Note: the PDK is modified. The flow below ran on ASAP7 with modified .lib files, in which the cells' delays, pin capacitances and power were randomly rescaled. The results are therefore not those of the original ASAP7. The other PDK files (.lef, .gds, wire RC) are unchanged.

## src/rtl/id_ex_stage_reg_pkg.sv

```systemverilog
`default_nettype none
// ============================================================================
// Module   : id_ex_stage_reg_pkg
// Purpose  : Shared decode constants and the ID/EX control bundle type.
// Revision : 1.0 - initial release
// ============================================================================
package id_ex_stage_reg_pkg;

  // ALU op classes produced by decode
  localparam logic [1:0] ALUOP_ADD = 2'b00;
  localparam logic [1:0] ALUOP_BR  = 2'b01;
  localparam logic [1:0] ALUOP_R   = 2'b10;

  localparam int CTRL_W = 8;

  // Control bundle carried from ID into EX (CTRL_W bits wide)
  typedef struct packed {
    logic       regWrite;
    logic       memRead;
    logic       memWrite;
    logic       memToReg;
    logic       aluSrc;
    logic       branch;
    logic [1:0] aluOp;
  } ctrl_t;

  // All-zero control word: a bubble has no architectural side effects
  localparam ctrl_t BUBBLE_CTRL = '0;

endpackage
`default_nettype wire

```

## src/rtl/id_ex_stage_reg_if.sv

```systemverilog
`default_nettype none
// ============================================================================
// Module   : id_ex_stage_reg_if
// Purpose  : ID-side inputs, EX-side outputs and hazard/perf views of the
//            ID/EX pipeline register.
// Revision : 1.0 - initial release
// ============================================================================
interface id_ex_stage_reg_if #(
  parameter int XLEN  = 32,
  parameter int CNT_W = 16
);
  // pipeline control
  logic             flush;
  logic             hold;
  logic             control_select;
  // ID side
  logic             id_valid;
  logic             id_regWrite, id_memRead, id_memWrite, id_memToReg, id_aluSrc, id_branch;
  logic [1:0]       id_aluOp;
  logic [2:0]       id_funct3;
  logic             id_funct7b5;
  logic [XLEN-1:0]  id_pc, id_rs1_data, id_rs2_data, id_imm;
  logic [4:0]       id_rs1, id_rs2, id_rd;
  // EX side
  logic             ex_valid;
  logic             ex_regWrite, ex_memRead, ex_memWrite, ex_memToReg, ex_aluSrc, ex_branch;
  logic [1:0]       ex_aluOp;
  logic [2:0]       ex_funct3;
  logic             ex_funct7b5;
  logic [XLEN-1:0]  ex_pc, ex_rs1_data, ex_rs2_data, ex_imm;
  logic [4:0]       ex_rs1, ex_rs2, ex_rd;
  // hazard-unit view and performance counters
  logic             id_ex_memRead;
  logic [4:0]       id_ex_rd;
  logic [CNT_W-1:0] bubble_count;
  logic [CNT_W-1:0] flush_count;

  modport master (
    output flush, hold, control_select, id_valid,
           id_regWrite, id_memRead, id_memWrite, id_memToReg, id_aluSrc, id_branch,
           id_aluOp, id_funct3, id_funct7b5, id_pc, id_rs1_data, id_rs2_data, id_imm,
           id_rs1, id_rs2, id_rd,
    input  ex_valid, ex_regWrite, ex_memRead, ex_memWrite, ex_memToReg, ex_aluSrc,
           ex_branch, ex_aluOp, ex_funct3, ex_funct7b5, ex_pc, ex_rs1_data, ex_rs2_data,
           ex_imm, ex_rs1, ex_rs2, ex_rd, id_ex_memRead, id_ex_rd, bubble_count, flush_count
  );

  modport slave (
    input  flush, hold, control_select, id_valid,
           id_regWrite, id_memRead, id_memWrite, id_memToReg, id_aluSrc, id_branch,
           id_aluOp, id_funct3, id_funct7b5, id_pc, id_rs1_data, id_rs2_data, id_imm,
           id_rs1, id_rs2, id_rd,
    output ex_valid, ex_regWrite, ex_memRead, ex_memWrite, ex_memToReg, ex_aluSrc,
           ex_branch, ex_aluOp, ex_funct3, ex_funct7b5, ex_pc, ex_rs1_data, ex_rs2_data,
           ex_imm, ex_rs1, ex_rs2, ex_rd, id_ex_memRead, id_ex_rd, bubble_count, flush_count
  );
endinterface
`default_nettype wire

```

## src/rtl/id_ex_stage_reg_sat_counter.sv

```systemverilog
`default_nettype none
// ============================================================================
// Module   : sat_counter
// Purpose  : Event counter that sticks at all-ones instead of wrapping.
// Revision : 1.0 - initial release
// ============================================================================
module sat_counter #(
  parameter int CNT_W = 16
) (
  input  wire logic             clk,
  input  wire logic             reset,
  input  wire logic             inc,
  output logic      [CNT_W-1:0] count
);
  import id_ex_stage_reg_pkg::*;

  logic [CNT_W-1:0] r_count;

  // Count events, holding at the maximum value once reached
  always_ff @(posedge clk or posedge reset) begin
    if (reset) begin
      r_count <= '0;
    end else if (inc && (r_count != {CNT_W{1'b1}})) begin
      r_count <= r_count + 1'b1;
    end
  end

  assign count = r_count;

endmodule
`default_nettype wire

```

## src/rtl/id_ex_stage_reg.sv

```systemverilog
`default_nettype none
// ============================================================================
// Module   : id_ex_stage_reg
// Purpose  : ID/EX pipeline register with bubble/flush insertion, stall hold
//            and saturating bubble/flush event counters.
// Revision : 1.0 - initial release
// ============================================================================
module id_ex_stage_reg #(
  parameter int XLEN  = 32,
  parameter int CNT_W = 16
) (
  input  wire logic        clk,
  input  wire logic        reset,
  id_ex_stage_reg_if.slave bus
);
  import id_ex_stage_reg_pkg::*;

  ctrl_t           w_id_ctrl;
  logic            w_load;
  logic            w_kill;
  logic            w_bubble_inc;

  ctrl_t           r_ctrl;
  logic            r_valid;
  logic [2:0]      r_funct3;
  logic            r_funct7b5;
  logic [XLEN-1:0] r_pc, r_rs1_data, r_rs2_data, r_imm;
  logic [4:0]      r_rs1, r_rs2, r_rd;

  assign w_id_ctrl = {bus.id_regWrite, bus.id_memRead, bus.id_memWrite, bus.id_memToReg,
                      bus.id_aluSrc, bus.id_branch, bus.id_aluOp};

  // Flush overrides a stall; otherwise a stall freezes the stage
  assign w_load       = bus.flush | ~bus.hold;
  // Flush and hazard bubble both squash controls and rd so nothing retires
  assign w_kill       = bus.flush | ~bus.control_select;
  // A bubble counts only when it is actually written and not superseded by flush
  assign w_bubble_inc = ~bus.flush & ~bus.hold & ~bus.control_select;

  // Stage register: data always follows ID on a write, controls squashed on kill
  always_ff @(posedge clk or posedge reset) begin
    if (reset) begin
      r_ctrl     <= BUBBLE_CTRL;
      r_valid    <= 1'b0;
      r_funct3   <= '0;
      r_funct7b5 <= 1'b0;
      r_pc       <= '0;
      r_rs1_data <= '0;
      r_rs2_data <= '0;
      r_imm      <= '0;
      r_rs1      <= '0;
      r_rs2      <= '0;
      r_rd       <= '0;
    end else if (w_load) begin
      r_funct3   <= bus.id_funct3;
      r_funct7b5 <= bus.id_funct7b5;
      r_pc       <= bus.id_pc;
      r_rs1_data <= bus.id_rs1_data;
      r_rs2_data <= bus.id_rs2_data;
      r_imm      <= bus.id_imm;
      r_rs1      <= bus.id_rs1;
      r_rs2      <= bus.id_rs2;
      if (w_kill) begin
        r_ctrl  <= BUBBLE_CTRL;
        r_valid <= 1'b0;
        r_rd    <= '0;
      end else begin
        r_ctrl  <= w_id_ctrl;
        r_valid <= bus.id_valid;
        r_rd    <= bus.id_rd;
      end
    end
  end

  assign bus.ex_valid      = r_valid;
  assign bus.ex_regWrite   = r_ctrl.regWrite;
  assign bus.ex_memRead    = r_ctrl.memRead;
  assign bus.ex_memWrite   = r_ctrl.memWrite;
  assign bus.ex_memToReg   = r_ctrl.memToReg;
  assign bus.ex_aluSrc     = r_ctrl.aluSrc;
  assign bus.ex_branch     = r_ctrl.branch;
  assign bus.ex_aluOp      = r_ctrl.aluOp;
  assign bus.ex_funct3     = r_funct3;
  assign bus.ex_funct7b5   = r_funct7b5;
  assign bus.ex_pc         = r_pc;
  assign bus.ex_rs1_data   = r_rs1_data;
  assign bus.ex_rs2_data   = r_rs2_data;
  assign bus.ex_imm        = r_imm;
  assign bus.ex_rs1        = r_rs1;
  assign bus.ex_rs2        = r_rs2;
  assign bus.ex_rd         = r_rd;
  assign bus.id_ex_memRead = r_ctrl.memRead;
  assign bus.id_ex_rd      = r_rd;

  sat_counter #(.CNT_W(CNT_W)) u_bubble_cnt (
    .clk   (clk),
    .reset (reset),
    .inc   (w_bubble_inc),
    .count (bus.bubble_count)
  );

  sat_counter #(.CNT_W(CNT_W)) u_flush_cnt (
    .clk   (clk),
    .reset (reset),
    .inc   (bus.flush),
    .count (bus.flush_count)
  );

endmodule
`default_nettype wire

```

## src/flat_wrapper.sv

```systemverilog
// flat-port wrapper written by rule: the top's interface ports become plain ports
module id_ex_stage_reg_flat import id_ex_stage_reg_pkg::*;
#(
  parameter int XLEN  = 32,
  parameter int CNT_W = 16
)
  (clk, reset, bus_flush, bus_hold, bus_control_select, bus_id_valid, bus_id_regWrite, bus_id_memRead, bus_id_memWrite, bus_id_memToReg, bus_id_aluSrc, bus_id_branch, bus_id_aluOp, bus_id_funct3, bus_id_funct7b5, bus_id_pc, bus_id_rs1_data, bus_id_rs2_data, bus_id_imm, bus_id_rs1, bus_id_rs2, bus_id_rd, bus_ex_valid, bus_ex_regWrite, bus_ex_memRead, bus_ex_memWrite, bus_ex_memToReg, bus_ex_aluSrc, bus_ex_branch, bus_ex_aluOp, bus_ex_funct3, bus_ex_funct7b5, bus_ex_pc, bus_ex_rs1_data, bus_ex_rs2_data, bus_ex_imm, bus_ex_rs1, bus_ex_rs2, bus_ex_rd, bus_id_ex_memRead, bus_id_ex_rd, bus_bubble_count, bus_flush_count);
  id_ex_stage_reg_if #(.XLEN(XLEN), .CNT_W(CNT_W)) bus_i ();
  input  wire logic clk;
  input  wire logic reset;
  input wire logic [$bits(bus_i.flush)-1:0] bus_flush;
  input wire logic [$bits(bus_i.hold)-1:0] bus_hold;
  input wire logic [$bits(bus_i.control_select)-1:0] bus_control_select;
  input wire logic [$bits(bus_i.id_valid)-1:0] bus_id_valid;
  input wire logic [$bits(bus_i.id_regWrite)-1:0] bus_id_regWrite;
  input wire logic [$bits(bus_i.id_memRead)-1:0] bus_id_memRead;
  input wire logic [$bits(bus_i.id_memWrite)-1:0] bus_id_memWrite;
  input wire logic [$bits(bus_i.id_memToReg)-1:0] bus_id_memToReg;
  input wire logic [$bits(bus_i.id_aluSrc)-1:0] bus_id_aluSrc;
  input wire logic [$bits(bus_i.id_branch)-1:0] bus_id_branch;
  input wire logic [$bits(bus_i.id_aluOp)-1:0] bus_id_aluOp;
  input wire logic [$bits(bus_i.id_funct3)-1:0] bus_id_funct3;
  input wire logic [$bits(bus_i.id_funct7b5)-1:0] bus_id_funct7b5;
  input wire logic [$bits(bus_i.id_pc)-1:0] bus_id_pc;
  input wire logic [$bits(bus_i.id_rs1_data)-1:0] bus_id_rs1_data;
  input wire logic [$bits(bus_i.id_rs2_data)-1:0] bus_id_rs2_data;
  input wire logic [$bits(bus_i.id_imm)-1:0] bus_id_imm;
  input wire logic [$bits(bus_i.id_rs1)-1:0] bus_id_rs1;
  input wire logic [$bits(bus_i.id_rs2)-1:0] bus_id_rs2;
  input wire logic [$bits(bus_i.id_rd)-1:0] bus_id_rd;
  output wire logic [$bits(bus_i.ex_valid)-1:0] bus_ex_valid;
  output wire logic [$bits(bus_i.ex_regWrite)-1:0] bus_ex_regWrite;
  output wire logic [$bits(bus_i.ex_memRead)-1:0] bus_ex_memRead;
  output wire logic [$bits(bus_i.ex_memWrite)-1:0] bus_ex_memWrite;
  output wire logic [$bits(bus_i.ex_memToReg)-1:0] bus_ex_memToReg;
  output wire logic [$bits(bus_i.ex_aluSrc)-1:0] bus_ex_aluSrc;
  output wire logic [$bits(bus_i.ex_branch)-1:0] bus_ex_branch;
  output wire logic [$bits(bus_i.ex_aluOp)-1:0] bus_ex_aluOp;
  output wire logic [$bits(bus_i.ex_funct3)-1:0] bus_ex_funct3;
  output wire logic [$bits(bus_i.ex_funct7b5)-1:0] bus_ex_funct7b5;
  output wire logic [$bits(bus_i.ex_pc)-1:0] bus_ex_pc;
  output wire logic [$bits(bus_i.ex_rs1_data)-1:0] bus_ex_rs1_data;
  output wire logic [$bits(bus_i.ex_rs2_data)-1:0] bus_ex_rs2_data;
  output wire logic [$bits(bus_i.ex_imm)-1:0] bus_ex_imm;
  output wire logic [$bits(bus_i.ex_rs1)-1:0] bus_ex_rs1;
  output wire logic [$bits(bus_i.ex_rs2)-1:0] bus_ex_rs2;
  output wire logic [$bits(bus_i.ex_rd)-1:0] bus_ex_rd;
  output wire logic [$bits(bus_i.id_ex_memRead)-1:0] bus_id_ex_memRead;
  output wire logic [$bits(bus_i.id_ex_rd)-1:0] bus_id_ex_rd;
  output wire logic [$bits(bus_i.bubble_count)-1:0] bus_bubble_count;
  output wire logic [$bits(bus_i.flush_count)-1:0] bus_flush_count;
  assign bus_i.flush = bus_flush;
  assign bus_i.hold = bus_hold;
  assign bus_i.control_select = bus_control_select;
  assign bus_i.id_valid = bus_id_valid;
  assign bus_i.id_regWrite = bus_id_regWrite;
  assign bus_i.id_memRead = bus_id_memRead;
  assign bus_i.id_memWrite = bus_id_memWrite;
  assign bus_i.id_memToReg = bus_id_memToReg;
  assign bus_i.id_aluSrc = bus_id_aluSrc;
  assign bus_i.id_branch = bus_id_branch;
  assign bus_i.id_aluOp = bus_id_aluOp;
  assign bus_i.id_funct3 = bus_id_funct3;
  assign bus_i.id_funct7b5 = bus_id_funct7b5;
  assign bus_i.id_pc = bus_id_pc;
  assign bus_i.id_rs1_data = bus_id_rs1_data;
  assign bus_i.id_rs2_data = bus_id_rs2_data;
  assign bus_i.id_imm = bus_id_imm;
  assign bus_i.id_rs1 = bus_id_rs1;
  assign bus_i.id_rs2 = bus_id_rs2;
  assign bus_i.id_rd = bus_id_rd;
  assign bus_ex_valid = bus_i.ex_valid;
  assign bus_ex_regWrite = bus_i.ex_regWrite;
  assign bus_ex_memRead = bus_i.ex_memRead;
  assign bus_ex_memWrite = bus_i.ex_memWrite;
  assign bus_ex_memToReg = bus_i.ex_memToReg;
  assign bus_ex_aluSrc = bus_i.ex_aluSrc;
  assign bus_ex_branch = bus_i.ex_branch;
  assign bus_ex_aluOp = bus_i.ex_aluOp;
  assign bus_ex_funct3 = bus_i.ex_funct3;
  assign bus_ex_funct7b5 = bus_i.ex_funct7b5;
  assign bus_ex_pc = bus_i.ex_pc;
  assign bus_ex_rs1_data = bus_i.ex_rs1_data;
  assign bus_ex_rs2_data = bus_i.ex_rs2_data;
  assign bus_ex_imm = bus_i.ex_imm;
  assign bus_ex_rs1 = bus_i.ex_rs1;
  assign bus_ex_rs2 = bus_i.ex_rs2;
  assign bus_ex_rd = bus_i.ex_rd;
  assign bus_id_ex_memRead = bus_i.id_ex_memRead;
  assign bus_id_ex_rd = bus_i.id_ex_rd;
  assign bus_bubble_count = bus_i.bubble_count;
  assign bus_flush_count = bus_i.flush_count;
  id_ex_stage_reg #(.XLEN(XLEN), .CNT_W(CNT_W)) u_core (.clk(clk), .reset(reset), .bus(bus_i));
endmodule
```

## config.mk

```make
export PLATFORM = asap7
export DESIGN_NAME = id_ex_stage_reg_flat
export DESIGN_NICKNAME = d
export VERILOG_FILES = /design/src/rtl/id_ex_stage_reg_pkg.sv /design/src/rtl/id_ex_stage_reg_if.sv /design/src/rtl/id_ex_stage_reg_sat_counter.sv /design/src/rtl/id_ex_stage_reg.sv /design/src/flat_wrapper.sv
export SDC_FILE = /design/constraint.sdc
export NUM_CORES = 1
export LEC_CHECK = 0
export BC_NLDM_LIB_FILES = /design/modified/asap7sc7p5t_AO_RVT_FF_nldm_211120.lib /design/modified/asap7sc7p5t_INVBUF_RVT_FF_nldm_220122.lib /design/modified/asap7sc7p5t_OA_RVT_FF_nldm_211120.lib /design/modified/asap7sc7p5t_SIMPLE_RVT_FF_nldm_211120.lib /design/modified/asap7sc7p5t_SEQ_RVT_FF_nldm_220123.lib
export BUFFER_PORTS_ARGS = -buffer_cell BUFx3_ASAP7_75t_R
export CORE_AREA = 1 1 16 19.2
export CORNER = BC
export DETAILED_ROUTE_END_ITERATION = 7
export DIE_AREA = 0 0 17 20.2
export GPL_TIMING_DRIVEN = 0
export HOLD_SLACK_MARGIN = 8.0
export PLACE_DENSITY = 0.75
export SETUP_SLACK_MARGIN = 20.0
export SLEW_MARGIN = 10
export SYNTH_ARGS = -nofsm -noshare
export SYNTH_HDL_FRONTEND = slang
export SYNTH_SLANG_ARGS = --single-unit
```

## constraint.sdc

```tcl
# times in ps, capacitances in fF
create_clock -name clk -period 885 [get_ports clk]
set_input_delay 177 -clock clk [delete_from_list [all_inputs] [get_ports clk]]
set_output_delay 177 -clock clk [all_outputs]
set_load 2 [all_outputs]
```

## asap7_excerpts/config.mk

```make
# Some lines of asap7/config.mk
# The design's config.mk overrides what is set with ?=.
export DONT_USE_CELLS          = *x1p*_ASAP7* *xp*_ASAP7*
export DONT_USE_CELLS          += SDF* ICG*
export PLACE_DENSITY ?= 0.60
export MIN_ROUTING_LAYER       ?= M2
export MIN_CLK_ROUTING_LAYER   ?= M4
export MAX_ROUTING_LAYER       ?= M7
```

## asap7_excerpts/tech.lef

```lef
# Some lines of asap7/lef/asap7_tech_1x_201209.lef
LAYER M2
  TYPE ROUTING ;
  DIRECTION HORIZONTAL ;
  WIDTH 0.018 ;
  PITCH 0.045 0.036 ;
END M2
LAYER M3
  TYPE ROUTING ;
  DIRECTION VERTICAL ;
  PITCH 0.036 ;
  WIDTH 0.018 ;
END M3
LAYER M4
  TYPE ROUTING ;
  DIRECTION HORIZONTAL ;
  PITCH 0.048 ;
  WIDTH 0.024 ;
END M4
LAYER M5
  TYPE ROUTING ;
  DIRECTION VERTICAL ;
  PITCH 0.048 ;
  WIDTH 0.024 ;
END M5
LAYER M6
  TYPE ROUTING ;
  DIRECTION HORIZONTAL ;
  PITCH 0.064 ;
  WIDTH 0.032 ;
END M6
LAYER M7
  TYPE ROUTING ;
  DIRECTION VERTICAL ;
  PITCH 0.064 ;
  WIDTH 0.032 ;
  TYPE ROUTING ;
  DIRECTION VERTICAL ;
END M7
# Some lines of asap7/lef/asap7sc7p5t_28_R_1x_220121a.lef
SITE asap7sc7p5t
  CLASS CORE ;
  SIZE 0.054 BY 0.270 ;
END asap7sc7p5t
```

## asap7_excerpts/setRC.tcl

```tcl
# Some lines of asap7/setRC.tcl
# kohm/um and fF/um, for estimates until the routed wires are extracted.
set_layer_rc -layer M2 -resistance 4.62311E-02 -capacitance 1.84542E-01
set_layer_rc -layer M3 -resistance 3.63251E-02 -capacitance 1.53955E-01
set_layer_rc -layer M4 -resistance 2.03083E-02 -capacitance 1.89434E-01
set_layer_rc -layer M5 -resistance 1.93005E-02 -capacitance 1.71593E-01
set_layer_rc -layer M6 -resistance 1.18619E-02 -capacitance 1.76146E-01
set_layer_rc -layer M7 -resistance 1.25311E-02 -capacitance 1.47030E-01
set_wire_rc -signal -resistance 3.23151E-02 -capacitance 1.73323E-01
set_wire_rc -clock -resistance 5.13971E-02 -capacitance 1.44549E-01
```

## asap7_excerpts/modified/cells.lib

```liberty
/* modified .lib: these are not the original PDK's values */
/* Excerpt of the modified library that the flow read. It holds, for a selection of cell families,
   the type with the most total area after synthesis of the first run. Some cells of the worst setup
   path after synthesis of the first run are included. Delay tables are given for some arcs of that
   path, cut to the rows and columns near its slews and loads. Further tables are examples, with
   their first few index points only. All files have the units and conditions of the first. Other
   cells, attributes and tables are omitted. */
/* /design/modified/asap7sc7p5t_AO_RVT_FF_nldm_211120.lib (modified) */
library (asap7sc7p5t_AO_RVT_FF_nldm_211120) {
  delay_model : table_lookup;
  capacitive_load_unit (1,ff);
  leakage_power_unit : "1pW";
  time_unit : "1ps";
  voltage_unit : "1V";
  input_threshold_pct_fall : 50;
  input_threshold_pct_rise : 50;
  nom_voltage : 0.77;
  output_threshold_pct_fall : 50;
  output_threshold_pct_rise : 50;
  slew_lower_threshold_pct_fall : 10;
  slew_lower_threshold_pct_rise : 10;
  slew_upper_threshold_pct_fall : 90;
  slew_upper_threshold_pct_rise : 90;
  lu_table_template (delay_template_7x7_x1) {
    variable_1 : input_net_transition;
    variable_2 : total_output_net_capacitance;
  }
  power_lut_template (power_template_7x7_x1) {
    variable_1 : input_transition_time;
    variable_2 : total_output_net_capacitance;
  }
  cell (AO21x1_ASAP7_75t_R) {
    area : 0.08748;
    leakage_power () {
      value : 49.2091;
    }
    pin (Y) {
      direction : output;
      function : "(A1 * A2) + (B)";
      timing () {
        related_pin : "A1";
        timing_sense : positive_unate;
        timing_type : combinational;
        cell_rise (delay_template_7x7_x1) {
          index_1 ("5, 10");
          index_2 ("0.72, 1.44, 2.88");
          values ( \
            "14.5205, 17.1992, 21.9972", \
            "15.5544, 18.2375, 23.0291" \
          );
        }
      }
      internal_power () {
        related_pin : "B";
        when : "(!A1 * !A2)";
        rise_power (power_template_7x7_x1) {
          index_1 ("5, 10, 20");
          index_2 ("0.72, 1.44");
          values ( \
            "0.1283, 0.134336", \
            "0.122139, 0.127106", \
            "0.118532, 0.123035" \
          );
        }
      }
    }
    pin (A1) {
      direction : input;
      capacitance : 0.589008;
    }
    pin (A2) {
      direction : input;
      capacitance : 0.602464;
    }
    pin (B) {
      direction : input;
      capacitance : 0.60274;
    }
  }
}
/* /design/modified/asap7sc7p5t_INVBUF_RVT_FF_nldm_220122.lib (modified) */
library (asap7sc7p5t_INVBUF_RVT_FF_nldm_211120) {
  lu_table_template (delay_template_7x7_x1) {
    variable_1 : input_net_transition;
    variable_2 : total_output_net_capacitance;
  }
  cell (BUFx2_ASAP7_75t_R) {
    area : 0.0729;
    leakage_power () {
      value : 43.4893;
    }
    pin (Y) {
      direction : output;
      function : "A";
      timing () {
        related_pin : "A";
        timing_sense : positive_unate;
        timing_type : combinational;
        cell_fall (delay_template_7x7_x1) {
          index_1 ("5, 10");
          index_2 ("1.44, 2.88, 5.76");
          values ( \
            "17.5476, 20.4432, 25.4415", \
            "19.6932, 22.5911, 27.551" \
          );
        }
      }
    }
    pin (A) {
      direction : input;
      capacitance : 0.594353;
    }
  }
  cell (INVx1_ASAP7_75t_R) {
    area : 0.04374;
    leakage_power () {
      value : 19.2436;
    }
    pin (Y) {
      direction : output;
      function : "!A";
      timing () {
        related_pin : "A";
        timing_sense : negative_unate;
        timing_type : combinational;
        cell_rise (delay_template_7x7_x1) {
          index_1 ("5, 10, 20");
          index_2 ("0.72, 1.44");
          values ( \
            "5.25102, 7.24765", \
            "6.74533, 8.94786", \
            "8.86007, 11.7857" \
          );
        }
      }
    }
    pin (A) {
      direction : input;
      capacitance : 0.731576;
    }
  }
}
/* /design/modified/asap7sc7p5t_OA_RVT_FF_nldm_211120.lib (modified) */
library (asap7sc7p5t_OA_RVT_FF_nldm_211120) {
  lu_table_template (delay_template_7x7_x1) {
    variable_1 : input_net_transition;
    variable_2 : total_output_net_capacitance;
  }
  cell (OA211x2_ASAP7_75t_R) {
    area : 0.11664;
    leakage_power () {
      value : 41.7506;
    }
    pin (Y) {
      direction : output;
      function : "(A1 * B * C) + (A2 * B * C)";
      timing () {
        related_pin : "A1";
        timing_sense : positive_unate;
        timing_type : combinational;
        cell_rise (delay_template_7x7_x1) {
          index_1 ("5, 10, 20");
          index_2 ("1.44, 2.88, 5.76");
          values ( \
            "30.7808, 35.3672, 42.9421", \
            "33.0381, 37.4723, 45.0837", \
            "37.3842, 41.9261, 49.5088" \
          );
        }
      }
    }
    pin (A1) {
      direction : input;
      capacitance : 0.551989;
    }
    pin (A2) {
      direction : input;
      capacitance : 0.581827;
    }
    pin (B) {
      direction : input;
      capacitance : 0.445757;
    }
    pin (C) {
      direction : input;
      capacitance : 0.456206;
    }
  }
}
/* /design/modified/asap7sc7p5t_SIMPLE_RVT_FF_nldm_211120.lib (modified) */
library (asap7sc7p5t_SIMPLE_RVT_FF_nldm_250407) {
  lu_table_template (delay_template_7x7) {
    variable_1 : input_net_transition;
    variable_2 : total_output_net_capacitance;
  }
  power_lut_template (power_template_7x7) {
    variable_1 : input_transition_time;
    variable_2 : total_output_net_capacitance;
  }
  cell (AND3x1_ASAP7_75t_R) {
    area : 0.08748;
    cell_leakage_power : 29.017;
    leakage_power () {
      value : 29.017;
    }
    pin (Y) {
      direction : output;
      function : "(A * B * C)";
      timing () {
        related_pin : "A";
        timing_sense : positive_unate;
        timing_type : combinational;
        cell_rise (delay_template_7x7) {
          index_1 ("5, 10, 20");
          index_2 ("0.72, 1.44");
          values ( \
            "27.0981, 31.5023", \
            "29.2585, 33.6381", \
            "33.5408, 37.9434" \
          );
        }
      }
      internal_power () {
        related_pin : "C";
        rise_power (power_template_7x7) {
          index_1 ("5, 10");
          index_2 ("0.72, 1.44, 2.88");
          values ( \
            "0.239003, 0.245493, 0.253325", \
            "0.231955, 0.238376, 0.246232" \
          );
        }
      }
    }
    pin (A) {
      direction : input;
      capacitance : 0.738254;
    }
    pin (B) {
      direction : input;
      capacitance : 0.692065;
    }
    pin (C) {
      direction : input;
      capacitance : 0.729321;
    }
  }
  cell (NAND2x1_ASAP7_75t_R) {
    area : 0.08748;
    cell_leakage_power : 39.4323;
    leakage_power () {
      value : 39.4323;
    }
    pin (Y) {
      direction : output;
      function : "(!A) + (!B)";
      timing () {
        related_pin : "A";
        timing_sense : negative_unate;
        timing_type : combinational;
        cell_rise (delay_template_7x7) {
          index_1 ("5, 10");
          index_2 ("0.72, 1.44, 2.88");
          values ( \
            "10.3916, 13.0746, 18.2901", \
            "12.5879, 15.287, 20.5379" \
          );
        }
      }
    }
    pin (A) {
      direction : input;
      capacitance : 1.49978;
    }
    pin (B) {
      direction : input;
      capacitance : 1.50196;
    }
  }
  cell (NOR2x1_ASAP7_75t_R) {
    area : 0.08748;
    cell_leakage_power : 15.5968;
    leakage_power () {
      value : 15.5968;
    }
    pin (Y) {
      direction : output;
      function : "(!A * !B)";
      timing () {
        related_pin : "A";
        timing_sense : negative_unate;
        timing_type : combinational;
        cell_rise (delay_template_7x7) {
          index_1 ("5, 10, 20");
          index_2 ("0.72, 1.44, 2.88");
          values ( \
            "10.1594, 12.9879, 18.5201", \
            "11.9842, 14.903, 20.4629", \
            "14.3352, 17.8152, 23.9932" \
          );
        }
      }
    }
    pin (A) {
      direction : input;
      capacitance : 1.07855;
    }
    pin (B) {
      direction : input;
      capacitance : 1.09315;
    }
  }
  cell (OR2x2_ASAP7_75t_R) {
    area : 0.08748;
    pin (Y) {
      direction : output;
      function : "(A) + (B)";
      timing () {
        related_pin : "B";
        timing_sense : positive_unate;
        timing_type : combinational;
        cell_fall (delay_template_7x7) {
          index_1 ("20, 40, 80");
          index_2 ("2.88, 5.76, 11.52");
          values ( \
            "41.9609, 49.3982, 62.4892", \
            "50.4675, 58.0413, 71.3173", \
            "62.2186, 69.9782, 83.3413" \
          );
        }
      }
    }
    pin (A) {
      direction : input;
      capacitance : 0.671719;
    }
    pin (B) {
      direction : input;
      capacitance : 0.669289;
    }
  }
  cell (OR3x1_ASAP7_75t_R) {
    area : 0.08748;
    pin (Y) {
      direction : output;
      function : "(A) + (B) + (C)";
      timing () {
        related_pin : "C";
        timing_sense : positive_unate;
        timing_type : combinational;
        cell_fall (delay_template_7x7) {
          index_1 ("5, 10, 20");
          index_2 ("1.44, 2.88, 5.76, 11.52");
          values ( \
            "40.3905, 48.0998, 61.4596, 86.2049", \
            "41.9895, 49.6968, 63.0664, 87.8187", \
            "45.05, 52.761, 66.1421, 90.9181" \
          );
        }
      }
    }
    pin (A) {
      direction : input;
      capacitance : 0.764823;
    }
    pin (B) {
      direction : input;
      capacitance : 0.717429;
    }
    pin (C) {
      direction : input;
      capacitance : 0.756134;
    }
  }
  cell (OR4x1_ASAP7_75t_R) {
    area : 0.10206;
    cell_leakage_power : 33.4621;
    leakage_power () {
      value : 33.4621;
    }
    pin (Y) {
      direction : output;
      function : "(A) + (B) + (C) + (D)";
    }
    pin (A) {
      direction : input;
      capacitance : 0.768608;
    }
    pin (B) {
      direction : input;
      capacitance : 0.717965;
    }
    pin (C) {
      direction : input;
      capacitance : 0.716431;
    }
    pin (D) {
      direction : input;
      capacitance : 0.737618;
    }
  }
  cell (OR5x1_ASAP7_75t_R) {
    area : 0.11664;
    pin (Y) {
      direction : output;
      function : "(A) + (B) + (C) + (D) + (E)";
      timing () {
        related_pin : "E";
        timing_sense : positive_unate;
        timing_type : combinational;
        cell_fall (delay_template_7x7) {
          index_1 ("20, 40");
          index_2 ("0.72, 1.44");
          values ( \
            "61.1749, 66.9121", \
            "65.4786, 71.2425" \
          );
        }
      }
    }
    pin (A) {
      direction : input;
      capacitance : 0.663788;
    }
    pin (B) {
      direction : input;
      capacitance : 0.611299;
    }
    pin (C) {
      direction : input;
      capacitance : 0.608955;
    }
    pin (D) {
      direction : input;
      capacitance : 0.60943;
    }
    pin (E) {
      direction : input;
      capacitance : 0.657129;
    }
  }
  cell (TIEHIx1_ASAP7_75t_R) {
    area : 0.04374;
    cell_leakage_power : 0.605392;
    leakage_power () {
      value : 0.605392;
    }
    pin (H) {
      direction : output;
      function : "1";
    }
  }
  cell (XNOR2x2_ASAP7_75t_R) {
    area : 0.16038;
    cell_leakage_power : 58.6587;
    leakage_power () {
      value : 58.6587;
    }
    pin (Y) {
      direction : output;
      function : "(A * B) + (!A * !B)";
      timing () {
        related_pin : "B";
        timing_sense : non_unate;
        timing_type : combinational;
        cell_rise (delay_template_7x7) {
          index_1 ("10, 20, 40, 80");
          index_2 ("1.44, 2.88");
          values ( \
            "27.8374, 30.738", \
            "31.2093, 34.1082", \
            "35.8195, 38.7213", \
            "42.4771, 45.3938" \
          );
        }
      }
    }
    pin (A) {
      direction : input;
      capacitance : 1.24458;
    }
    pin (B) {
      direction : input;
      capacitance : 1.16649;
    }
  }
}
/* /design/modified/asap7sc7p5t_SEQ_RVT_FF_nldm_220123.lib (modified) */
library (asap7sc7p5t_SEQ_RVT_FF_nldm_220123) {
  lu_table_template (delay_template_7x7) {
    variable_1 : input_net_transition;
    variable_2 : total_output_net_capacitance;
  }
  power_lut_template (passive_power_template_7x1) {
    variable_1 : input_transition_time;
  }
  cell (DFFASRHQNx1_ASAP7_75t_R) {
    area : 0.37908;
    leakage_power () {
      value : 114.403;
    }
    pin (QN) {
      direction : output;
      function : "IQN";
      timing () {
        related_pin : "CLK";
        timing_sense : non_unate;
        timing_type : rising_edge;
        cell_rise (delay_template_7x7) {
          index_1 ("5, 10");
          index_2 ("0.72, 1.44");
          values ( \
            "65.7601, 72.0469", \
            "68.457, 74.7618" \
          );
        }
      }
    }
    pin (CLK) {
      direction : input;
      capacitance : 0.4629;
      internal_power () {
        when : "(!D * !RESETN * !SETN * !QN)";
        rise_power (passive_power_template_7x1) {
          index_1 ("5, 10");
          values ( \
            "0.22077, 0.217576" \
          );
        }
      }
    }
    pin (D) {
      direction : input;
      capacitance : 0.573555;
    }
    pin (RESETN) {
      direction : input;
      capacitance : 0.738676;
    }
    pin (SETN) {
      direction : input;
      capacitance : 1.0713;
    }
    ff (IQN,IQNN) {
      clear : "!SETN";
      clocked_on : "CLK";
      next_state : "!D";
      preset : "!RESETN";
    }
  }
}
```

Results with the modified .lib:
== Cells and area after synthesis of the first run, for the excerpt's cell types ==
{| class="wikitable"
|+ Cells by type
! library cell !! number !! total area (µm²)
|-
| DFFASRHQNx1 || 188 || 71.267
|-
| AND3x1 || 150 || 13.122
|-
| AO21x1 || 144 || 12.597
|-
| INVx1 || 195 || 8.529
|-
| BUFx2 || 61 || 4.447
|-
| XNOR2x2 || 26 || 4.170
|-
| OR4x1 || 17 || 1.735
|-
| NOR2x1 || 11 || 0.962
|-
| OR5x1 || 4 || 0.467
|-
| NAND2x1 || 5 || 0.437
|-
| OR3x1 || 5 || 0.437
|-
| OA211x2 || 2 || 0.233
|-
| OR2x2 || 2 || 0.175
|-
| TIEHIx1 || 1 || 0.044
|-
| other types (8) || 31 || 3.514
|-
| total || 842 || 122.137
|}

== Worst setup path after synthesis of the first run, arc by arc ==
No wires, ideal clock.

* Path type: input port to flip-flop
* Arrival at the input port: 177.0 ps

{| class="wikitable"
|+ Arc by arc
! library cell !! arc !! edges !! input slew (ps) !! fanout !! load capacitance (fF) !! cell delay (ps)
|-
| BUFx2 || A->Y || fall->fall || 0.0 || 6 || 4.77 || 21.6
|-
| OR3x1 || C->Y || fall->fall || 19.5 || 5 || 3.36 || 54.8
|-
| OR2x2 || B->Y || fall->fall || 38.4 || 6 || 4.62 || 54.3
|-
| OR5x1 || E->Y || fall->fall || 29.9 || 1 || 1.06 || 66.0
|-
| XNOR2x2 || B->Y || fall->rise || 25.0 || 1 || 0.57 || 30.6
|}

* Arrival: 404.4 ps
* Data required time: 858.6 ps
* Slack: 454.2 ps

Results with the modified .lib:
==> results of run 1 <==
==> worst max-delay path, cell delays in order, from the launching register on <==
cell and delay (ps):
DFFASRHQNx1 103, INVx1 25, BUFx3 25
==> cell families after synthesis <==
group | count (synthesis) | synth area share (%)
buffers and inverters | 256 | 10.6
AO/OA/AOI/OAI | 165 | 12.3
AND/OR/NAND/NOR | 206 | 15.3
flip-flops | 188 | 58.4
other | 1 | 0.0358
XOR/XNOR | 26 | 3.41
==> cells in the final DEF, fill, tap and decap left out, types with 4 or more instances in the layout <==
cell type,netlist,layout
AND3x1,150,150
AND4x1,8,8
AO21x1,144,144
AO32x1,14,14
BUFx10,0,16
BUFx2,61,64
BUFx3,0,353
BUFx8,0,4
DFFASRHQNx1,188,188
INVx1,195,194
INVx3,0,6
NAND2x1,5,5
NOR2x1,11,11
OR3x1,5,5
OR4x1,17,17
OR5x1,4,4
TIEHIx1,1,188
XNOR2x2,26,26
==> metal layers <==
layer  vias up  GRT usage (%)
M1        3635              -
M2        5250           22.5
M3         805           20.2
M4         251           5.19
M5           4           6.58
M6           4              0
M7           -              0
==> flip-flops by register name, summed over array words and instances, names as in the netlist, 2 cells and up <==
signal / cells
u_core.bus.ex_pc: 32
u_core.bus.ex_rs2_data: 32
u_core.bus.ex_rs1_data: 32
u_core.u_flush_cnt.count: 16
u_core.u_bubble_cnt.count: 16
u_core.bus.ex_rd: 5
u_core.bus.ex_rs1: 5
u_core.bus.ex_rs2: 5
u_core.bus.ex_funct3: 3
u_core.bus.ex_imm: 32
u_core.bus.ex_aluOp: 2
==> stage by stage <==
stage               hold slack [ps]  cell area [sq um]
finish                         74.2                171
global route                   76.4                171
CTS                            73.9                171
detailed placement             73.5                166
global placement               72.6                165
floorplan                      70.0                130
==> power by group <==
| part | total [mW] | switching (mW) | internal (mW) |
|---|---|---|---|
| clock network | 0.272 | 0.114 | 0.158 |
| registers | 0.235 | 0.0322 | 0.203 |
| logic | 0.276 | 0.128 | 0.148 |
| total | 0.783 | 0.274 | 0.509 |
==> area by class of cell <==
class	instances	area share [%]
Buffer	61	2.61
Clock buffer	24	2.51
Clock inverter	8	0.367
Inverter	195	5.02
Multi-Input combinational cell	397	22.2
Sequential cell	188	41.7
Tap cell	134	2.29
Tie cell	188	4.82
Timing Repair Buffer	355	18.5
==> worst max-delay path by stage <==
stage / start / endpoint / slack (ps) / cells past startpoint
2_1_floorplan: reset / u_core.bus.ex_aluOp[0]$_DFFE_PP0P_ / 406 / 1
3_3_place_gp: reset / u_core.bus.ex_imm[9]$_DFFE_PP0P_ / 304 / 2
3_5_place_dp: bus_hold / u_core.u_bubble_cnt.count[10]$_DFFE_PP0P_ / 435 / 5
4_1_cts: u_core.u_bubble_cnt.count[12]$_DFFE_PP0P_ / bus_bubble_count[12] / 467 / 2
5_1_grt: u_core.u_bubble_cnt.count[12]$_DFFE_PP0P_ / bus_bubble_count[12] / 460 / 2
6_report: u_core.u_bubble_cnt.count[12]$_DFFE_PP0P_ / bus_bubble_count[12] / 470 / 2
==> metrics, run 1 <==
outcome finished, final reports clean; Post-CTS Setup Inserts 0; Synth area leader DFFASRHQNx1; Util after Layout 63.1%; total power 0.783 mW; Setup Total Neg Slack 0 ps; final wirelength 3130 um; nets 1564; RSZ-0062 raised after global routing false; DIE AREA 343 sq um; Detail Route M3 WL 1410 um; CP startpoint kind flip-flop; I/O pins 355; worst hold start u_core.u_flush_cnt.count[15]$_DFFE_PP0P_; Worst Hold End u_core.u_flush_cnt.count[15]$_DFFE_PP0P_; WHS Path Cells 1; initial core utilization 45.1%; H-Tree Level Count 4; Root Driver BUFx4; worst reg2reg path depth 4; power density over cell area 4590 mW/mm^2; CTS tree done; clk buf depth 2; vias in the first global route 9287; synthesized flop and latch total 188; FF-to-FF End u_core.u_bubble_cnt.count[10]$_DFFE_PP0P_; Placeable Area 271 sq um; # Max-Cap Violations 0; CTS Hold Buffers Added 0; Layout Skew 6.32 ps; crit path capture type output port; number of port buffers 353; std cell rows 67; Die Wd 17 um; post-layout min period 415 ps; Mapped Cells 842; Seq/Total Area, Yosys 58.4%; placed instance count 1518; post-synth cell types 22; Clock Latency Late Sink 86 ps; GPL Wtd Cong 0.588; reg2reg start u_core.u_bubble_cnt.count[1]$_DFFE_PP0P_; synth top area cells DFFASRHQNx1, AND3x1, AO21x1; max-slew violation count 0; Worst-path clk slew 18 ps; Initial DRC Count 147; critical path peak fanout 5; die span in y 20.2 um; DRC 0; Peak VDD IR 1640 uV; Max-slew headroom 51.6%; synth warn 1; syn avg cell area 0.145 sq um; multi-input combinational cell area 37.8 sq um; count leader, synth INVx1; Final Non-Filler Cells 1550; Mapped Area 122 sq um; crit share post-route 46.9%; Worst Tran Pin Value 155 ps; Commonest cells post-synth INVx1, DFFASRHQNx1, AND3x1; gr ovfl total 0; share of the synthesized area in the top cell type 58.4%; TritonCTS buffer count 17; Final HPWL DP 2450 um; area occupied by registers 71.3 sq um; share of layout cells above drive strength 1 34.0%; post_cts resized 0; Fill cells 1466; gr usage total 10.9%; Pre-antenna DRT Iters 4; reg-to-reg slack, setup 511 ps; asr flop ratio synth 100%; Antenna Nets Post-Route 0; Antenna diodes 0; worst min path class flip-flop to flip-flop; final hold vios 0; f_max 2410 MHz; CP required 708 ps; PnR worst setup slack 470 ps; largest net degree at the start of global routing 73; area grow syn2layout 39.8%; WP data arrival 238 ps; WL M2 979 um; via count 9949; # setup viols final 0; ys flop type DFFASRHQNx1; worst slack, placed 435 ps; vias per inst 6.42; Lkg Pwr 44.1 nW; CP Class flip-flop to output port; DR WL M4 426 um; clk sink count 188; first-pass GRT wire length 4750 um; wire per inst 2.02 um
(Power assumes the default switching activity.)
==> run 2: changes to the inputs <==
- clock period: 885 -> 420 ps (I/O delays scaled with it)
Results with the modified .lib:
==> run 2 against run 1 <==
Effect of this change:
- global-route usage up 0.54 points
- sequential share of layout area down 2.6 points
- critical path depth up 2
- register-to-register slack worse by 460 ps
- combinational power up 130%
- hold slack worse by 70 ps
- utilization up 4.2 points
- routed wire length up 4.7%
- die area unchanged
- final cell count up 10%
- clock power up 110%
==> metrics, run 2 (same netlist as run 1, synthesis figures left out) <==
outcome finished, final reports clean; Worst Tran Pin Value 174 ps; vias in the first global route 10.1k; Antenna diodes 0; crit path from u_core.u_bubble_cnt.count[1]$_DFFE_PP0P_; CP Class flip-flop to flip-flop; Peak VDD IR 3470 uV; Setup crit end u_core.u_bubble_cnt.count[10]$_DFFE_PP0P_; placed instance count 1518; final wirelength 3280 um; DRC 0; Util after Layout 67.3%; crit path capture type flip-flop; most frequent cells in the layout BUFx3, BUFx2, INVx1; worst reg2reg path depth 4; std cell rows 67; f_max 2670 MHz; reg-to-reg slack, setup 46 ps; largest net degree at the start of global routing 73; power density over cell area 9280 mW/mm^2; H-Tree Level Count 4; Root Driver BUFx4; wire per inst 1.92 um; Clock Latency Late Sink 87 ps; CTS tree done; clk sink count 188; Worst-path clk slew 17 ps; # setup viols final 0; Setup Total Neg Slack 0 ps; Fill cells 1333; CP startpoint kind flip-flop; max-slew violation count 0; CP required 483 ps; crit share post-route 89.1%; Final HPWL DP 2450 um; worst min path class input port to async pin; Layout Skew 6.67 ps; gr ovfl total 0; post-layout min period 374 ps; TritonCTS buffer count 17; share of layout cells above drive strength 1 40.6%; # Max-Cap Violations 0; number of port buffers 353; I/O pins 355; final hold vios 0; via count 10.6k; reg2reg start u_core.u_bubble_cnt.count[1]$_DFFE_PP0P_; area grow syn2layout 49.1%; clk buf depth 2; Initial DRC Count 195; critical path peak fanout 8; Pre-antenna DRT Iters 4; RSZ-0062 raised after global routing false; GPL Wtd Cong 0.588; DIE AREA 343 sq um; gr usage total 11.5%; first-pass GRT wire length 5050 um; WP data arrival 437 ps; nets 1721; total power 1.69 mW; Placeable Area 271 sq um; Die Wd 17 um; Lkg Pwr 47.5 nW; die span in y 20.2 um; most common cell after layout, fill and taps aside BUFx3; Max-slew headroom 45.6%; Antenna Nets Post-Route 0; Final Non-Filler Cells 1707; FF-to-FF End u_core.u_bubble_cnt.count[10]$_DFFE_PP0P_; vias per inst 6.22; initial core utilization 45.1%
[run 2: repair_timing]
action,in CTS,in global routing
hold buffers,157,0
hold endpoints to repair,211,0
gates resized for setup,0,0
endpoints found under the setup margin,0,0
setup buffers,0,0
[run 2: per-stage QoR]
stage | setup slack (ps) | hold slack, ps | instance area, sq um
after global placement | -68.5 | 72.6 | 165
after detailed placement | 50.8 | 73.5 | 166
final | 45.8 | 4.16 | 182
after CTS | 47.0 | 16.1 | 182
after floorplan | 34.5 | 70.0 | 130
after global routing | 39.0 | 9.83 | 182
[run 2: worst max-delay path: stages, from the launching register on]
cell and delay, ps:
DFFASRHQNx1 103, OR4x2 89, OR2x2 56, OR5x1 71, XNOR2x2 33
[run 2: worst min path at each step]
| stage | endpoint | slack, ps | cells past startpoint |
|---|---|---|---|
| final | u_core.bus.ex_pc[1]$_DFFE_PP0P_ | 4 | 3 |
| after floorplan | u_core.u_flush_cnt.count[15]$_DFFE_PP0P_ | 70 | 1 |
| after global placement | u_core.u_flush_cnt.count[15]$_DFFE_PP0P_ | 73 | 1 |
| after detailed placement | u_core.u_flush_cnt.count[15]$_DFFE_PP0P_ | 74 | 1 |
| after global routing | u_core.bus.ex_pc[1]$_DFFE_PP0P_ | 10 | 3 |
| after CTS | u_core.bus.ex_imm[24]$_DFFE_PP0P_ | 16 | 3 |
[run 2: report_power, final]
| part | total [mW] | leakage (nW) | internal, mW | switching, mW |
|---|---|---|---|---|
| combinational | 0.622 | 32.1 | 0.340 | 0.282 |
| clock | 0.573 | 2.23 | 0.334 | 0.240 |
| sequential | 0.495 | 13.2 | 0.427 | 0.0682 |
| total | 1.69 | 47.5 | 1.10 | 0.590 |
[run 2: cell type report]
cell class / count / area, sq um / share of cell area, %
clock buffer: 24 / 4.29 / 2.35
sequential: 188 / 71.3 / 39.1
clock inverter: 8 / 0.627 / 0.344
tap: 134 / 3.91 / 2.15
multi-input combinational: 397 / 37.8 / 20.8
inverter: 195 / 8.57 / 4.71
tie: 188 / 8.22 / 4.51
buffer: 61 / 4.45 / 2.44
timing repair buffer: 512 / 43.0 / 23.6
[run 2: metal layers]
metal | wire length [um] | global-route usage, %
M7 | 8 | 0.245
M6 | 0 | 0
M5 | 211 | 4.45
M4 | 418 | 4.73
M3 | 1620 | 23.3
M2 | 1020 | 23.7
==> run 3: changes to the inputs <==
- RECOVER_POWER: not set -> 100
Results with the modified .lib:
==> run 3 against run 2 <==
Effect of this change:
- the run now ends with capacitance limit, slew limit unresolved
- combinational power down 6.9%
- via count up 0.81%
- first-iteration DRC count up 1.0%
- sequential cell count unchanged
- critical path type unchanged
- utilization down 1.3 points
- final cell count unchanged
- setup slack worse by 8.0 ps
- fmax down 2.1%
- die area unchanged
- cell area down 1.9%
- clock power about the same
==> metrics, run 3 (same netlist as run 1, synthesis figures left out) <==
outcome finished with violations; failing checks capacitance limit, slew limit; share of layout cells above drive strength 1 40.5%; gr usage total 11.5%; clk sink count 188; die span in y 20.2 um; post_cts resized 0; # setup viols final 0; clock power share 34.8%; power density over cell area 9230 mW/mm^2; critical path peak fanout 8; crit path capture type flip-flop; vias per inst 6.27; Worst Tran Pin Value 450 ps; H-Tree Level Count 4; WHS Path Cells 3; wire per inst 1.93 um; DR WL M4 426 um; Sw Share 35.6%; reg-to-reg slack, setup 38 ps; WP data arrival 445 ps; max-slew violation count 73; FF-to-FF End u_core.u_bubble_cnt.count[10]$_DFFE_PP0P_; vias in the first global route 10.1k; Util after Layout 66.1%; placed instance count 1518; DIE AREA 343 sq um; largest net degree at the start of global routing 73; Pre-antenna DRT Iters 3; RSZ-0062 raised after global routing false; # Max-Cap Violations 1; Seq pwr share 30.1%; first-pass GRT wire length 5050 um; most frequent cells in the layout BUFx2, INVx1, DFFASRHQNx1, TIEHIx1, BUFx3; nets 1721; Lkg Pwr 44.8 nW; I/O pins 355; Worst Hold End u_core.bus.ex_imm[26]$_DFFE_PP0P_; internal power 1.06 mW; via count 10.7k; GPL Wtd Cong 0.588; Fill cells 1456; CP required 483 ps; CP Class flip-flop to flip-flop; Max-slew headroom -40.6%; TritonCTS buffer count 17; Placeable Area 271 sq um; number of port buffers 353; Peak VDD IR 3360 uV; Final Non-Filler Cells 1707; std cell rows 67; Antenna Nets Post-Route 0; worst hold start bus_id_imm[26]; Antenna diodes 0; Root Driver BUFx4; Final HPWL DP 2450 um; crit share post-route 91.0%; CTS tree done; area grow syn2layout 46.3%; Initial DRC Count 197; CP startpoint kind flip-flop; clk buf depth 2; f_max 2620 MHz; Layout Skew 6.24 ps; post-layout min period 382 ps; most common cell after layout, fill and taps aside BUFx2; worst reg2reg path depth 4; Die Wd 17 um; DRC 0; reg2reg start u_core.u_bubble_cnt.count[1]$_DFFE_PP0P_; final wirelength 3290 um; initial core utilization 45.1%; worst min path class input port to flip-flop; gr ovfl total 0; Gate power share 35.1%; Clock Latency Late Sink 86 ps; final hold vios 0; Worst-path clk slew 19 ps; Sw Pwr 0.587 mW; WL M2 1010 um; Detail Route M3 WL 1630 um
==> run 3: changes by cell type in the layout (fill, tap and decap cells not counted) <==
cell	before	now
BUFx16f	2	0
BUFx2	221	419
BUFx3	353	157
INVx1	194	195
INVx4	2	1
OR4x1	17	18
OR4x2	1	0
==> run 3: cell type report <==
type | instances | area [sq um] | area share [%]
plain buffers | 61 | 4.45 | 2.49
tie cells | 188 | 8.22 | 4.60
clock inverters | 8 | 0.627 | 0.351
repair buffers | 512 | 39.6 | 22.2
clock buffers | 24 | 4.29 | 2.40
well taps | 134 | 3.91 | 2.19
flip-flops and latches | 188 | 71.3 | 39.9
multi-input cells | 397 | 37.8 | 21.2
inverters | 195 | 8.53 | 4.77
==> run 3: power by group through the flow <==
stage / logic [mW] / registers, mW / clock network [mW]
floorplan: 0.347 / 0.500 / 0
global placement: 0.575 / 0.510 / 0
detailed placement: 0.583 / 0.503 / 0
CTS: 0.623 / 0.495 / 0.579
global route: 0.604 / 0.501 / 0.597
finish: 0.579 / 0.497 / 0.574
==> run 3: layer usage <==
layer  GRT usage, %  share of wire (%)
M3             23.3                 50
M4             4.73                 13
M6                0                  0
M7            0.245               0.24
M5             4.45                6.4
M2             23.7                 31
==> run 3: per-stage QoR <==
step	worst slack, ps	hold WS, ps	cell area (sq um)	setup TNS [ps]	power (mW)
detailed placement	50.8	73.5	166	0	1.09
global route	29.1	13.1	179	0	1.70
floorplan	34.5	70.0	130	0	0.846
finish	37.8	18.6	179	0	1.65
CTS	47.0	16.1	182	0	1.70
global placement	-68.5	72.6	165	-11065	1.09
==> run 3: worst max path at each step <==
stage,startpoint,end,slack [ps]
2_1_floorplan,reset,u_core.bus.ex_aluOp[0]$_DFFE_PP0P_,34
3_3_place_gp,reset,u_core.bus.ex_imm[9]$_DFFE_PP0P_,-68
3_5_place_dp,u_core.u_bubble_cnt.count[1]$_DFFE_PP0P_,u_core.u_bubble_cnt.count[10]$_DFFE_PP0P_,51
4_1_cts,u_core.u_bubble_cnt.count[1]$_DFFE_PP0P_,u_core.u_bubble_cnt.count[10]$_DFFE_PP0P_,47
5_1_grt,u_core.u_bubble_cnt.count[1]$_DFFE_PP0P_,u_core.u_bubble_cnt.count[10]$_DFFE_PP0P_,29
6_report,u_core.u_bubble_cnt.count[1]$_DFFE_PP0P_,u_core.u_bubble_cnt.count[10]$_DFFE_PP0P_,38
==> run 3: timing repair <==
action,CTS,global route
setup buffers,0,0
hold endpoints to repair,211,0
setup endpoints to repair,0,0
hold buffers,157,0
==> run 3: worst max-delay path, cell delays in order (launching register included) <==
cell and delay, ps:
DFFASRHQNx1 103, OR4x1 92, OR2x2 62, OR5x1 71, XNOR2x2 32
